$ cat config.mk
export PLATFORM = ihp-sg13g2
export DESIGN_NAME = ibuf2mac
export DESIGN_NICKNAME = d
export VERILOG_FILES = /design/src/rtl/ibuf2mac_pkg.sv /design/src/rtl/ibuf2mac_skid.sv /design/src/rtl/ibuf2mac.sv
export SDC_FILE = /design/constraint.sdc
export NUM_CORES = 1
export LEC_CHECK = 0
export BUFFER_PORTS_ARGS = -buffer_cell sg13g2_buf_2
export CAP_MARGIN = 20
export CORE_ASPECT_RATIO = 0.5
export CORE_MARGIN = 18
export CORE_UTILIZATION = 40
export CTS_CLUSTER_DIAMETER = 80
export DETAILED_ROUTE_END_ITERATION = 10
export MAX_ROUTING_LAYER = Metal4
export PLACE_DENSITY = 0.62
export RECOVER_POWER = 50
export SYNTH_ARGS = -nofsm -noshare
export SYNTH_HDL_FRONTEND = slang
export SYNTH_SLANG_ARGS = --single-unit
export TNS_END_PERCENT = 50
$ cat constraint.sdc
create_clock -name clk -period 1.8 [get_ports clk]
set_clock_uncertainty 0.15 [all_clocks]
set_input_delay 0.18 -clock clk [delete_from_list [all_inputs] [get_ports clk]]
set_output_delay 0.18 -clock clk [all_outputs]
set_load 0.1 [all_outputs]
$ cat src/rtl/ibuf2mac_pkg.sv
// ibuf2mac_pkg: shared constants for the ibuf -> MAC Tx path.
// The Rx writer packs ibuf words with the same field offsets.
package ibuf2mac_pkg;

   // ibuf word = {tdat[63:0], tkep[7:1], tlst}
   localparam int IBUF_DW  = 72;
   localparam int TDAT_LSB = 8;
   localparam int TKEP_LSB = 1;
   localparam int TLST_BIT = 0;

   // Two RAM pipeline stages (address register, RAM output register) sit in
   // front of the skid, so one word per clock needs three words of credit.
   // All three are reserved in the skid so nothing is lost under backpressure.
   localparam int SKID_DEPTH = 3;
   localparam int OCC_W      = $clog2(SKID_DEPTH + 1);

   // s0: init, s1: idle between frames, s2: inside a frame
   typedef enum logic [1:0] {
      S0 = 2'd0,
      S1 = 2'd1,
      S2 = 2'd2
   } state_t;

endpackage

$ cat src/rtl/ibuf2mac_skid.sv
// ibuf2mac_skid: small circular FIFO; its head is presented directly as the
// AXI-Stream beat. Caller guarantees no push when full and no pop when empty.
module ibuf2mac_skid
   import ibuf2mac_pkg::*;
#(
   parameter int  DW    = IBUF_DW,
   parameter int  DEPTH = 2,
   localparam int IW    = (DEPTH > 1) ? $clog2(DEPTH) : 1,
   localparam int CW    = $clog2(DEPTH + 1)
) (
   input  logic          clk,
   input  logic          rst_n,
   input  logic          push,
   input  logic [DW-1:0] push_data,
   input  logic          pop,
   output logic [DW-1:0] head_data,
   output logic          head_vld,
   output logic [CW-1:0] occ
);

   logic [DW-1:0] mem [DEPTH];
   logic [IW-1:0] wr_idx;
   logic [IW-1:0] rd_idx;
   logic [CW-1:0] count;

   function automatic logic [IW-1:0] bump(input logic [IW-1:0] idx);
      return (idx == IW'(DEPTH - 1)) ? '0 : idx + 1'b1;
   endfunction

   // Index and occupancy bookkeeping; push and pop may coincide.
   always_ff @(posedge clk or negedge rst_n) begin
      if (!rst_n) begin
         wr_idx <= '0;
         rd_idx <= '0;
         count  <= '0;
      end else begin
         if (push) wr_idx <= bump(wr_idx);
         if (pop)  rd_idx <= bump(rd_idx);
         case ({push, pop})
            2'b10:   count <= count + 1'b1;
            2'b01:   count <= count - 1'b1;
            default: count <= count;
         endcase
      end
   end

   // Word storage; contents are meaningless while the slot is unoccupied.
   always_ff @(posedge clk) begin
      if (push) mem[wr_idx] <= push_data;
   end

   assign head_data = mem[rd_idx];
   assign head_vld  = (count != '0);
   assign occ       = count;

endmodule

$ cat src/rtl/ibuf2mac.sv
// ibuf2mac: drains committed ibuf frames to the MAC Tx AXI-Stream port and
// hands space back to the Rx writer through committed_cons.
// Optional feature macro: IBUF2MAC_STATS_EN adds the sent_pkts counter.
// AXIS handshake: a beat transfers on a clock edge where tval && trdy; while
// tval && !trdy the beat (tdat/tkep/tlst) is held unchanged, and tval is never
// withdrawn until the beat is taken.
module ibuf2mac
   import ibuf2mac_pkg::*;
#(
   parameter int AW = 10,
   parameter int DW = IBUF_DW
) (
   input  logic          clk,
   input  logic          rst_n,
   output logic [AW-1:0] rd_addr,
   input  logic [DW-1:0] rd_data,
   input  logic [AW:0]   committed_prod,
   output logic [AW:0]   committed_cons,
   output logic [63:0]   tdat,
   output logic [7:0]    tkep,
   output logic          tval,
   output logic          tlst,
   input  logic          trdy,
`ifdef IBUF2MAC_STATS_EN
   output logic [15:0]   sent_pkts,
`endif
   output logic [1:0]    fsm_state
);

   logic [AW:0]      rd_ptr;
   logic [AW:0]      cons_ptr;
   logic             rd_v1;      // address on rd_addr this cycle
   logic             rd_v2;      // matching word on rd_data this cycle
   logic             pop;
   logic             issue;
   logic [OCC_W-1:0] occ;
   logic [2:0]       used;
   logic [DW-1:0]    head;
   logic             head_vld;
   logic             commit;
   state_t           state;
   state_t           next_state;

   assign pop  = tval && trdy;
   // Words held or on their way, counting this cycle's pop as already gone.
   assign used  = 3'(occ) + 3'(rd_v1) + 3'(rd_v2) - 3'(pop);
   assign issue = (rd_ptr != committed_prod) && (used < 3'(SKID_DEPTH));

   // Read engine: advance through committed words, running ahead across frames.
   always_ff @(posedge clk or negedge rst_n) begin
      if (!rst_n) begin
         rd_ptr  <= '0;
         rd_addr <= '0;
      end else if (issue) begin
         rd_ptr  <= rd_ptr + 1'b1;
         rd_addr <= rd_ptr[AW-1:0];
      end
   end

   // Track each read through the address and RAM output stages.
   always_ff @(posedge clk or negedge rst_n) begin
      if (!rst_n) begin
         rd_v1 <= 1'b0;
         rd_v2 <= 1'b0;
      end else begin
         rd_v1 <= issue;
         rd_v2 <= rd_v1;
      end
   end

   ibuf2mac_skid #(
      .DW    (DW),
      .DEPTH (SKID_DEPTH)
   ) u_skid (
      .clk       (clk),
      .rst_n     (rst_n),
      .push      (rd_v2),
      .push_data (rd_data),
      .pop       (pop),
      .head_data (head),
      .head_vld  (head_vld),
      .occ       (occ)
   );

   assign tval = head_vld;
   assign tdat = head[TDAT_LSB +: 64];
   assign tkep = {head[TKEP_LSB +: 7], 1'b1};
   assign tlst = head[TLST_BIT];

   // Frame-state register.
   always_ff @(posedge clk or negedge rst_n) begin
      if (!rst_n) state <= S0;
      else        state <= next_state;
   end

   // Frame-state transitions; commit marks the accepted tlst beat.
   always_comb begin
      next_state = state;
      commit     = 1'b0;
      case (state)
         S0: next_state = S1;
         S1: begin
            if (pop) begin
               if (tlst) commit     = 1'b1;
               else      next_state = S2;
            end
         end
         S2: begin
            if (pop && tlst) begin
               commit     = 1'b1;
               next_state = S1;
            end
         end
         default: next_state = S0;
      endcase
   end

   assign fsm_state = state;

   // cons_ptr follows every accepted beat; committed_cons only jumps at frame ends.
   always_ff @(posedge clk or negedge rst_n) begin
      if (!rst_n) begin
         cons_ptr       <= '0;
         committed_cons <= '0;
      end else begin
         if (pop)    cons_ptr       <= cons_ptr + 1'b1;
         if (commit) committed_cons <= cons_ptr + 1'b1;
      end
   end

`ifdef IBUF2MAC_STATS_EN
   // Frames fully accepted by the MAC, updated alongside committed_cons.
   always_ff @(posedge clk or negedge rst_n) begin
      if (!rst_n)      sent_pkts <= '0;
      else if (commit) sent_pkts <= sent_pkts + 1'b1;
   end
`endif

endmodule

Word-level counts from Yosys, hierarchy flattened
Memory sizes are Yosys's and may differ from the RTL's.
Cells that the tools add are included.
- register bits after elaboration: 53
- output and inout port bits: 97
- memories kept: 1
- bits of input ports: 86
- bits in writable memories: 216
- magnitude comparators: 1
- $add $sub $neg: 9
- reductions and logical operators: 7
- multiplexer cells: 13
- eq/ne operators: 10
- memory list (name ; words ; bits a word ; read ports ; clocked after Yosys merged registers in ; write ports ; line ; source):
    u_skid.mem ; 3 ; 72 ; 1 ; 0 ; 1 ; ibuf2mac_skid.sv:21 ; logic [DW-1:0] mem [DEPTH];
- operators with widths (cell ; number):
    adder 11 x 1 -> 11 bit (second input constant) ; 2
    != test 11 bit ; 1
    2-to-1 mux 2 bit ; 5
    == test 2 bit (second input constant) ; 4
    adder 2 x 1 -> 2 bit (second input constant) ; 3
    != test 2 bit (second input constant) ; 3
    one-hot mux 2 bit (3 select lines) ; 1
    2-to-1 mux 1 bit ; 5
    == test 2 x 1 -> 1 bit (second input constant) ; 2
    one-hot mux 2 bit (2 select lines) ; 1
    nonzero test 2 bit ; 2
    adder 2 x 1 -> 3 bit ; 1
    adder 3 x 1 -> 3 bit ; 1
    logical AND 1 bit ; 3
    < comparator 3 x 2 -> 1 bit (second input constant) ; 1
    AND reduction 3 bit ; 1
    subtractor 3 x 1 -> 3 bit ; 1
    zero test 2 bit ; 1
    one-hot mux 1 bit (2 select lines) ; 1
    subtractor 2 x 1 -> 2 bit (second input constant) ; 1

Logic depth before layout (Yosys ltp)
Gate-level depths: netlist of the first run.
- depth in word-level cells: 5
- depth in mapped cells: 7
- gate-level depth less buffers: 6

Hierarchy
From an unflattened synthesis of the first run, not the netlist that was laid out.
- cells, all modules: 1003
- area total of the unflattened synthesis: 22509.4 µm²
- by module, submodules not included (module ; area each (µm²) ; sequential area each (µm²) ; instances ; cells each):
    ibuf2mac_skid ; 18454.2 ; 10875.5 ; 1 ; 807
    ibuf2mac ; 4055.2 ; 2302.5 ; 1 ; 196

Least setup slack after synthesis of the first run
Ideal clock, no wire load.
- path kind: register to output
- from: register u_skid.rd_idx[0]
- to: output tdat[0]
- data required time: 1470 ps
- arrival time: 1405 ps
- setup slack: 65 ps
- buffers on the path: 3
- cell stages (with the launch flop): 6
- cells stage by stage: dfrbpq_1 buf_4 buf_1 buf_1 a21oi_1 o21ai_1
- word-level cells in the longest chain between the ends: 1
- ends and longest elaborated chain (item ; line ; source):
    from (decl) ; ibuf2mac_skid.sv:23 ; logic [IW-1:0] rd_idx;
    from (signal assigned) ; ibuf2mac_skid.sv:38 ; if (pop) rd_idx <= bump(rd_idx);
    memory read (3 x 72 bit) ; -- ;
    to (decl) ; ibuf2mac.sv:19 ; output logic [63:0] tdat,
Every way passes these cells.

Worst setup path after layout of the first run
Ends and elaborated chain as after synthesis.

==> summary.md, run 1 <==
| Metric | Value |
|---|---|
| Status | complete, no violations |
| Die width | 369 um |
| Die Height | 202 um |
| Detailed Route Iter0 Violations | 232 |
| First-pass GRT wire length | 62.6 mm |
| Antenna Violating Nets Remaining | 0 |
| Final Hold Vio Count | 0 |
| Endpoint class of the critical path | output port |
| Placer congestion estimate | 0.587 |
| Reg2reg setup slack | 0.19 ns |
| # DRC | 0 |
| I/O pins | 183 |
| Core ar. | 54000 sq um |
| CTS tree | done |
| Total gr overflow | 0 |
| FMAX | 613 MHz |
| Vias per Instance | 5.27 |
| Synthesis Warnings | 1 |
| Synth top area share | 59.6% |
| DR pass1 iterations | 4 |
| Post-CTS Setup Inserts | 0 |
| Syn Std Cell Area | 22100 sq um |
| Max-Cap Viols | 0 |
| Layout area overhead | 36.5% |
| Synthesized instance count | 1009 |
| Antenna Cells | 0 |
| Total GRT Usage | 9.61% |
| Critical path class | flip-flop to output port |
| Worst skew pair latency | 0.26 ns |
| Final #Nets | 1654 |
| Worst-margin pin slew | 0.473 ns |
| Fillers | 2754 |
| Metal3 wire length | 15.4 mm |
| H-Tree Depth | 3 |
| Crit start category | flip-flop |
| CTS clk-pin slew, worst paths | 0.02 ns |
| Relative slew slack | 81.1% |
| RSZ-0062 raised after global routing | false |
| Setup TNS | 0 ns |
| Share of cells above drive strength 1 | 15.3% |
| Commonest non-fill, non-tap cell in the layout | dfrbpq_1 |
| Synthesis-stage register bit count | 269 |
| Sink Count | 269 |
| Vias in the first global route | 9198 |
| Well tap count | 0 |
| Clk buf depth | 3 |
| Distinct cells, synth | 32 |
| Fin crit share | 90.6% |
| Post-Route WL | 40.0 mm |
| Ys flop type | dfrbpq_1 |
| Number of I/O port buffers | 181 |
| DP Wirelength | 30.7 mm |
| Area of the multi-input gates | 8140 sq um |
| Fin crit period | 1.63 ns |
| Metal2 wire length | 24.5 mm |
| Metal4 wire len | 159 um |
| Via count | 8287 |
| Critical path fanouts, max | 8 |
| Synth top area cells | dfrbpq_1 (60%), mux2_1 (19%), a21oi_1 (3.4%) |
| Slew Limit Fails | 0 |
| Critical Path RT | 1.47 ns |
| Seq/Total Area, Yosys | 59.6% |
| Initial Util | 41.0% |
| Final Setup Violations | 0 |
| Min-delay worst type | primary input to flip-flop |
| Crit path DAT | 1.30 ns |
| Sequential Area | 13200 sq um |
| Rows | 43 |
| Largest net degree at the start of global routing | 9 |
| CTS root buffer | buf_16 |
| Cell taking the most area after synthesis | dfrbpq_1 |
| Routed WL per cell | 25.5 um |
| Die ar. | 74600 sq um |
| Most frequent cells in the layout | dfrbpq_1 (267), mux2_1 (228), tiehi (217), buf_2 (139), buf_1 (114) |
| Max-fanout violation count | 0 |
| Syn Area/Cell | 21.9 sq um |
| CTS Buf Count | 43 |
| Initial antenna violation count | 0 |
-- worst max-delay path, cell delays in order, from the launching register on --
cell and delay [ns]:
dfrbpq_2 0.23, buf_1 0.16, buf_1 0.18, a21oi_1 0.10, o21ai_1 0.21, buf_16 0.15
-- layer usage --
metal,vias up,part of all wire (%),global-route usage (%)
Metal2,3651,61,18.4
Metal1,4599,-,-
Metal4,0,0.40,0.00568
Metal3,37,38,10.2
Metal5,-,0,-
-- path summary, 6_finish.rpt --
kind                             startpoint                end  depth (start not counted)
max reg2reg                           rd_v2  u_skid.mem[0][32]                          5
min in group asynchronous             rst_n         rd_addr[7]                          2
min reg2reg                           rd_v1              rd_v2                          0
max in group asynchronous             rst_n   u_skid.rd_idx[1]                          4
min                                    trdy      u_skid.occ[1]                          4
max                        u_skid.rd_idx[0]            tdat[0]                          5
-- per-stage QoR --
stage	util (%)	instance area, sq um	hold slack [ns]	std cells	worst slack [ns]
floorplan	-	23700	0.0734	1225	0.0650
global placement	49.8	26900	0.0936	1450	0.288
detailed placement	49.8	26900	0.0883	1450	0.257
CTS	56.2	30300	0.0103	1573	0.0211
global route	56.0	30200	0.0166	1573	0.0276
finish	56.0	30200	0.0499	1573	0.168
-- registers in the layout (all words and copies together), names as in the netlist, 2 cells and up --
signal,flops
rd_ptr,11
u_skid.wr_idx,2
rd_addr,10
committed_cons,11
cons_ptr,11
u_skid.occ,2
u_skid.mem,216
u_skid.rd_idx,2
fsm_state,2
-- cell type report --
class / count / area share (%)
sequential: 269 / 43.6
multi-input combinational: 656 / 27.0
timing repair buffer: 375 / 16.6
clock buffer: 50 / 7.44
tie: 217 / 5.21
inverter: 6 / 0.108
-- cells by family (layout without fill, tap and decap cells) --
kind of cell	count (synthesis)	in the layout	share of synthesized area, %
mux	229	229	18.8
buf+inv	83	431	3.56
xor+xnor	46	46	3.02
compound gates	166	166	6.86
flops	269	269	59.6
other cells	1	217	0.0328
simple gates	215	215	8.19
-- cell usage after synthesis (all sizes together) (2+ instances only) --
| library cell | count |
|---|---|
| nand4 | 8 |
| xnor2 | 19 |
| and4 | 2 |
| nor2b | 73 |
| inv | 6 |
| nor3 | 3 |
| nor4 | 2 |
| dfrbpq | 269 |
| mux2 | 229 |
| nand2b | 4 |
| nand2 | 80 |
| xor2 | 27 |
| and2 | 7 |
| buf | 77 |
| o21ai | 80 |
| a21oi | 83 |
| nand3 | 11 |
| nor2 | 22 |
-- what timing repair did --
item / 4_1_cts / 5_1_grt
hold endpoints to repair: 220 / 0
gates resized for setup: 0 / 3
setup endpoints to repair: 0 / 21
hold buffers: 73 / 0
Power of run 1 is not shown: default switching activity piles up to over one toggle a cycle in this logic, so the estimate is an artifact.
==> run 2: changes to the inputs <==
--- a/config.mk
+++ b/config.mk
@@ -7,7 +7,6 @@
 export LEC_CHECK = 0
 export BUFFER_PORTS_ARGS = -buffer_cell sg13g2_buf_2
 export CAP_MARGIN = 20
-export CORE_ASPECT_RATIO = 0.5
 export CORE_MARGIN = 18
 export CORE_UTILIZATION = 40
 export CTS_CLUSTER_DIAMETER = 80
==> run 2 against run 1 <==
Via count is 1.6% lower. Routed wire length is 2.7% lower. Clock-buffer cell count down 1. Worst hold slack worse by 0.015 ns. Critical path depth unchanged. Global-route usage down 0.079 points. Worst setup slack lost 0.054 ns. Non-clock buffer count shrank 5. Cell area decreased by 2.1%. Highest routed layer unchanged. First-iteration DRC count rose by 47%.
==> summary.md, run 2 (synthesis results as in run 1) <==
| Metric | Value |
|---|---|
| Initial Util | 40.9% (-0.10 points) |
| Layout area overhead | 33.7% |
| R2R Path Start | rd_v2 |
| Core ar. | 54100 sq um (+0.25%) |
| Via count | 8158 (-1.6%) |
| Worst-margin pin slew | 0.436 ns (-0.0365 ns) |
| RSZ-0062 raised after global routing | true |
| Capture point of the worst reg-to-reg path | u_skid.mem[0][31] |
| Rows | 61 (+42%) |
| Antenna Violating Nets Remaining | 0 (unchanged) |
| Die ar. | 73500 sq um (-1.4%) |
| Min-delay worst type | primary input to flip-flop |
| Worst hold stages | 4 (unchanged) |
| DR pass1 iterations | 4 (unchanged) |
| Slew Limit Fails | 0 (unchanged) |
| Worst skew pair latency | 0.30 ns (+0.04 ns) |
| Hold path startpoint | trdy |
| Area of the multi-input gates | 8150 sq um (+0.13%) |
| CP bufs+invs | 3 (unchanged) |
| Die Height | 271 um (+34%) |
| Crit start category | flip-flop |
| Number of I/O port buffers | 181 (unchanged) |
| # DRC | 0 (unchanged) |
| Clk buf depth | 3 (unchanged) |
| Fillers | 2830 (+2.8%) |
| Sequential Area | 13200 sq um (unchanged) |
| CP most frequent cell | buf_1 |
| Largest stage delay on the critical path | 0.24 ns (about the same) |
| Fin crit share | 93.6% (+3.0 points) |
| Die width | 271 um (-26%) |
| Endpoint class of the critical path | output port |
| Antenna Cells | 0 (unchanged) |
| Sink Count | 269 (unchanged) |
| Post-Route WL | 39.0 mm (-2.7%) |
| Vias in the first global route | 9114 (-0.91%) |
| Status | complete, no violations |
| Largest register FFs | 216 (unchanged) |
| Critical path class | flip-flop to output port |
| Max-Cap Viols | 0 (unchanged) |
| Vias per Instance | 5.20 (-1.4%) |
| Detailed Route Iter0 Violations | 341 (+47%) |
| WHS | 0.0350 ns (-0.0149 ns) |
| Final Setup Violations | 0 (unchanged) |
| Crit path DAT | 1.36 ns (+0.06 ns) |
| H-Tree Depth | 3 (unchanged) |
| DP Wirelength | 29.4 mm (-4.0%) |
| Well tap count | 0 (unchanged) |
| Initial antenna violation count | 0 (unchanged) |
| CTS root buffer | buf_8 |
| Most frequent cells in the layout | dfrbpq_1 (267), mux2_1 (228), tiehi (217), buf_2 (144), buf_1 (111) |
| Critical Path RT | 1.47 ns (about the same) |
| Final Hold Vio Count | 0 (unchanged) |
| Crit-path leading delay family | buffers and inverters |
| R2r worst-path depth | 6 (+1) |
| Relative slew slack | 82.6% (+1.5 points) |
| Reg2reg setup slack | 0.17 ns (-0.02 ns) |
| Total GRT Usage | 9.53% (-0.079 points) |
| Critical path fanouts, max | 8 (unchanged) |
| Share of cells above drive strength 1 | 15.3% (-0.034 points) |
| CP cell instances | buf_1, buf_1, a21oi_1, o21ai_1, buf_4 |
| I/O pins | 183 (unchanged) |
| FMAX | 593 MHz (-3.2%) |
| Most flop-heavy register | u_skid.mem |
| Max-fanout violation count | 0 (unchanged) |
| Worst Hold Path EP | u_skid.occ[1] |
| First-pass GRT wire length | 61.0 mm (-2.6%) |
| Total gr overflow | 0 (unchanged) |
| CTS Buf Count | 43 (unchanged) |
| Fin crit period | 1.69 ns (+0.0536 ns) |
| Largest net degree at the start of global routing | 9 (unchanged) |
| Slowest-stage cell, CP | dfrbpq_2 |
| CTS tree | done |
| CTS clk-pin slew, worst paths | 0.02 ns (about the same) |
| Placer congestion estimate | 0.625 (+6.4%) |
| Routed WL per cell | 24.8 um (-2.5%) |
| Final #Nets | 1649 (-0.30%) |
| Commonest non-fill, non-tap cell in the layout | dfrbpq_1 |
==> run 2: cell count changes in the layout (fill, tap and decap cells not counted), moves of 3 or more <==
cell	before	now
buf_1	114	111
inv_1	6	9
buf_8	10	16
buf_16	80	60
buf_2	139	144
buf_4	9	15
==> run 2: metal layers <==
metal	vias to the layer above	wire [um]	share of wire, %	GRT usage [%]
Metal1	4583	-	-	-
Metal2	3539	21000	54	16.5
Metal3	36	17900	46	11.6
Metal4	0	145	0.37	0
Metal5	-	0	0	-
==> run 2: cell type report <==
type | instances | share of cell area [%]
flip-flops and latches | 269 | 44.6
multi-input cells | 656 | 27.6
repair buffers | 370 | 15.5
clock buffers | 49 | 6.85
tie cells | 217 | 5.32
inverters | 6 | 0.110
clock inverters | 3 | 0.0552
==> run 2: how the worst max path moves through the flow <==
stage | start | end | cells after the start | slack [ns]
final | u_skid.rd_idx[0] | tkep[1] | 5 | 0.11
after global routing | u_skid.rd_idx[0] | tkep[1] | 5 | -0.03
after CTS | u_skid.rd_idx[1] | tdat[28] | 6 | 0.005
after detailed placement | rd_v2 | rd_addr[1] | 7 | 0.24
after global placement | committed_prod[1] | rd_addr[8] | 7 | 0.26
after floorplan | u_skid.rd_idx[0] | tdat[0] | 5 | 0.07
==> run 2: stage by stage <==
stage          setup TNS (ns)  instances  setup WS (ns)  util (%)  instance area [sq um]
3_5_place_dp                0       1442          0.240      48.7                  26300
5_1_grt               -0.0540       1570        -0.0341      54.7                  29600
2_1_floorplan               0       1225         0.0650         -                  23700
6_report                    0       1570          0.115      54.7                  29600
3_3_place_gp                0       1442          0.261      48.7                  26300
4_1_cts                     0       1567        0.00525      54.7                  29600
==> run 2: worst min-delay path: cells and delay by family <==
family	cells	cell delay [ns]
buf+inv	1	0.08
simple gates	2	0.08
compound gates	1	0.09
==> run 2: what timing repair did <==
action / CTS / global route
setup buffers: 0 / 3
pin swaps: 0 / 3
endpoints found under the hold margin: 218 / 0
hold buffers: 73 / 0
gates resized for setup: 2 / 17
endpoints found under the setup margin: 27 / 39
Power of run 2 is left out for the same reason.
==> run 3: changes to the inputs <==
--- a/config.mk
+++ b/config.mk
@@ -8,12 +8,13 @@
 export BUFFER_PORTS_ARGS = -buffer_cell sg13g2_buf_2
 export CAP_MARGIN = 20
 export CORE_MARGIN = 18
-export CORE_UTILIZATION = 40
+export CORE_UTILIZATION = 50
 export CTS_CLUSTER_DIAMETER = 80
 export DETAILED_ROUTE_END_ITERATION = 10
 export MAX_ROUTING_LAYER = Metal4
-export PLACE_DENSITY = 0.62
+export PLACE_DENSITY = 0.75
 export RECOVER_POWER = 50
+export SETUP_SLACK_MARGIN = 0.4
 export SYNTH_ARGS = -nofsm -noshare
 export SYNTH_HDL_FRONTEND = slang
 export SYNTH_SLANG_ARGS = --single-unit
==> run 3 against run 2 <==
Sequential cell count did not move. Worst hold slack got worse by 0.012 ns. Cell area rose by 9.2%. Critical endpoint is now tdat[34]. First-iteration DRC count rose by 28%.
==> summary.md, run 3 (synthesis results as in run 1) <==
| Metric | Value |
|---|---|
| DR pass1 iterations | 4 (unchanged) |
| Routed WL per cell | 26.6 um (+7.0%) |
| Reg2reg setup slack | 0.24 ns (+0.07 ns) |
| First-pass GRT wire length | 64.9 mm (+6.3%) |
| Largest register FFs | 216 (unchanged) |
| Detailed Route Iter0 Violations | 435 (+28%) |
| Critical path fanouts, max | 8 (unchanged) |
| Crit start category | flip-flop |
| Placer congestion estimate | 0.644 (+3.1%) |
| Die width | 246 um (-9.2%) |
| Sink Count | 269 (unchanged) |
| Initial antenna violation count | 0 (unchanged) |
| Fin util | 74.1% (+19 points) |
| H-Tree Depth | 3 (unchanged) |
| Clk buf depth | 3 (unchanged) |
| # DRC | 0 (unchanged) |
| Vias per Instance | 5.38 (+3.6%) |
| Critical Path RT | 1.47 ns (about the same) |
| Final Hold Vio Count | 0 (unchanged) |
| CTS root buffer | buf_8 |
| Via count | 8659 (+6.1%) |
| Largest net degree at the start of global routing | 9 (unchanged) |
| Die Height | 246 um (-9.2%) |
| Capture point of the worst reg-to-reg path | u_skid.mem[2][17] |
| CP Launch Point | u_skid.rd_idx[0] |
| Max-Cap Viols | 0 (unchanged) |
| Relative slew slack | 82.5% (-0.14 points) |
| Min-delay worst type | primary input to flip-flop |
| DP Wirelength | 29.7 mm (+0.75%) |
| Layout area overhead | 46.0% |
| Worst skew pair latency | 0.30 ns (about the same) |
| Top Metal Used | Metal4 |
| Critical path class | flip-flop to output port |
| Core ar. | 43600 sq um (-19%) |
| CTS tree | done |
| RSZ-0062 raised after global routing | true |
| R2r worst-path depth | 6 (unchanged) |
| FMAX | 616 MHz (+3.8%) |
| CTS clk-pin slew, worst paths | 0.02 ns (about the same) |
| Worst-margin pin slew | 0.440 ns (+0.00357 ns) |
| Worst setup endpoint | tdat[34] |
| Slew Limit Fails | 0 (unchanged) |
| Fin crit period | 1.62 ns (-0.0611 ns) |
| Rows | 55 (-9.8%) |
| Antenna Violating Nets Remaining | 0 (unchanged) |
| Status | complete, no violations |
| Most flop-heavy register | u_skid.mem |
| Final #Nets | 1689 (+2.4%) |
| Area of the multi-input gates | 8550 sq um (+4.9%) |
| CTS Buf Count | 43 (unchanged) |
| Total gr overflow | 0 (unchanged) |
| Max-fanout violation count | 0 (unchanged) |
| Antenna Cells | 0 (unchanged) |
| Metal2 wire length | 24.6 mm (+17%) |
| Metal4 wire len | 679 um (+370%) |
| Initial Util | 50.7% (+9.9 points) |
| Metal3 wire length | 17.4 mm (-2.5%) |
| WHS | 0.0227 ns (-0.0123 ns) |
| R2R Path Start | rd_v2 |
| Commonest non-fill, non-tap cell in the layout | dfrbpq_1 |
| Total GRT Usage | 12.3% (+2.8 points) |
| Setup TNS | 0 ns (unchanged) |
| Vias in the first global route | 9431 (+3.5%) |
| Post-Route WL | 42.7 mm (+9.6%) |
| Dpl cell area | 26900 sq um (+2.1%) |
| I/O pins | 183 (unchanged) |
| Final Setup Violations | 0 (unchanged) |
| Number of I/O port buffers | 181 (unchanged) |
| Final instance area | 32300 sq um (+9.2%) |
| Most frequent cells in the layout | dfrbpq_1 (264), mux2_1 (228), tiehi (217), buf_1 (113), buf_2 (106) |
| Crit path DAT | 1.29 ns (-0.07 ns) |
| Well tap count | 0 (unchanged) |
| Fin crit share | 90.2% (-3.4 points) |
| Die ar. | 60700 sq um (-17%) |
| Fillers | 1637 (-42%) |
| Share of cells above drive strength 1 | 22.9% (+7.7 points) |
| Sequential Area | 13200 sq um (about the same) |
| Endpoint class of the critical path | output port |
-- run 3: changes by cell type in the layout (fill, tap and decap cells not counted), sizes merged --
| cell | delta |
|---|---|
| buf | +41 |
| inv | -3 |
-- run 3: per-layer routing --
| layer | track usage (%) | vias up |
|---|---|---|
| Metal1 | - | 4669 |
| Metal4 | 0.136 | 0 |
| Metal5 | - | - |
| Metal3 | 13.3 | 97 |
| Metal2 | 23.4 | 3893 |
-- run 3: cell type report --
class | count | share of cell area, %
clock buffer | 50 | 6.35
inverter | 6 | 0.101
multi-input combinational | 656 | 26.5
sequential | 269 | 40.8
tie | 217 | 4.88
timing repair buffer | 410 | 21.4
-- run 3: how the worst min path moves through the flow --
stage / from / end / slack (ns) / cells after the start
global placement: rd_v1 / rd_v2 / 0.1 / 0
CTS: trdy / u_skid.occ[1] / 0.001 / 4
finish: trdy / u_skid.occ[1] / 0.02 / 4
detailed placement: rd_v1 / rd_v2 / 0.09 / 0
global route: trdy / u_skid.occ[1] / 0.03 / 4
floorplan: rd_v1 / rd_v2 / 0.07 / 0
-- run 3: stage by stage --
stage,instances,worst slack (ns)
floorplan,1225,0.251
global placement,1446,0.308
detailed placement,1446,0.268
CTS,1581,0.190
finish,1608,0.176
global route,1608,0.0768
-- run 3: critical path: stages, from the launching register on --
cell and delay [ns]:
dfrbpq_2 0.21, buf_16 0.10, buf_16 0.08, buf_1 0.08, nor2b_1 0.08, a21oi_2 0.04
o21ai_1 0.24, buf_16 0.16
-- run 3: what timing repair did --
item	4_1_cts	5_1_grt
resized for setup	200	112
hold buffers	73	0
pin swaps	74	41
hold endpoints to repair	219	0
setup endpoints to repair	179	232
setup buffers	12	27
Power of run 3 is left out for the same reason.
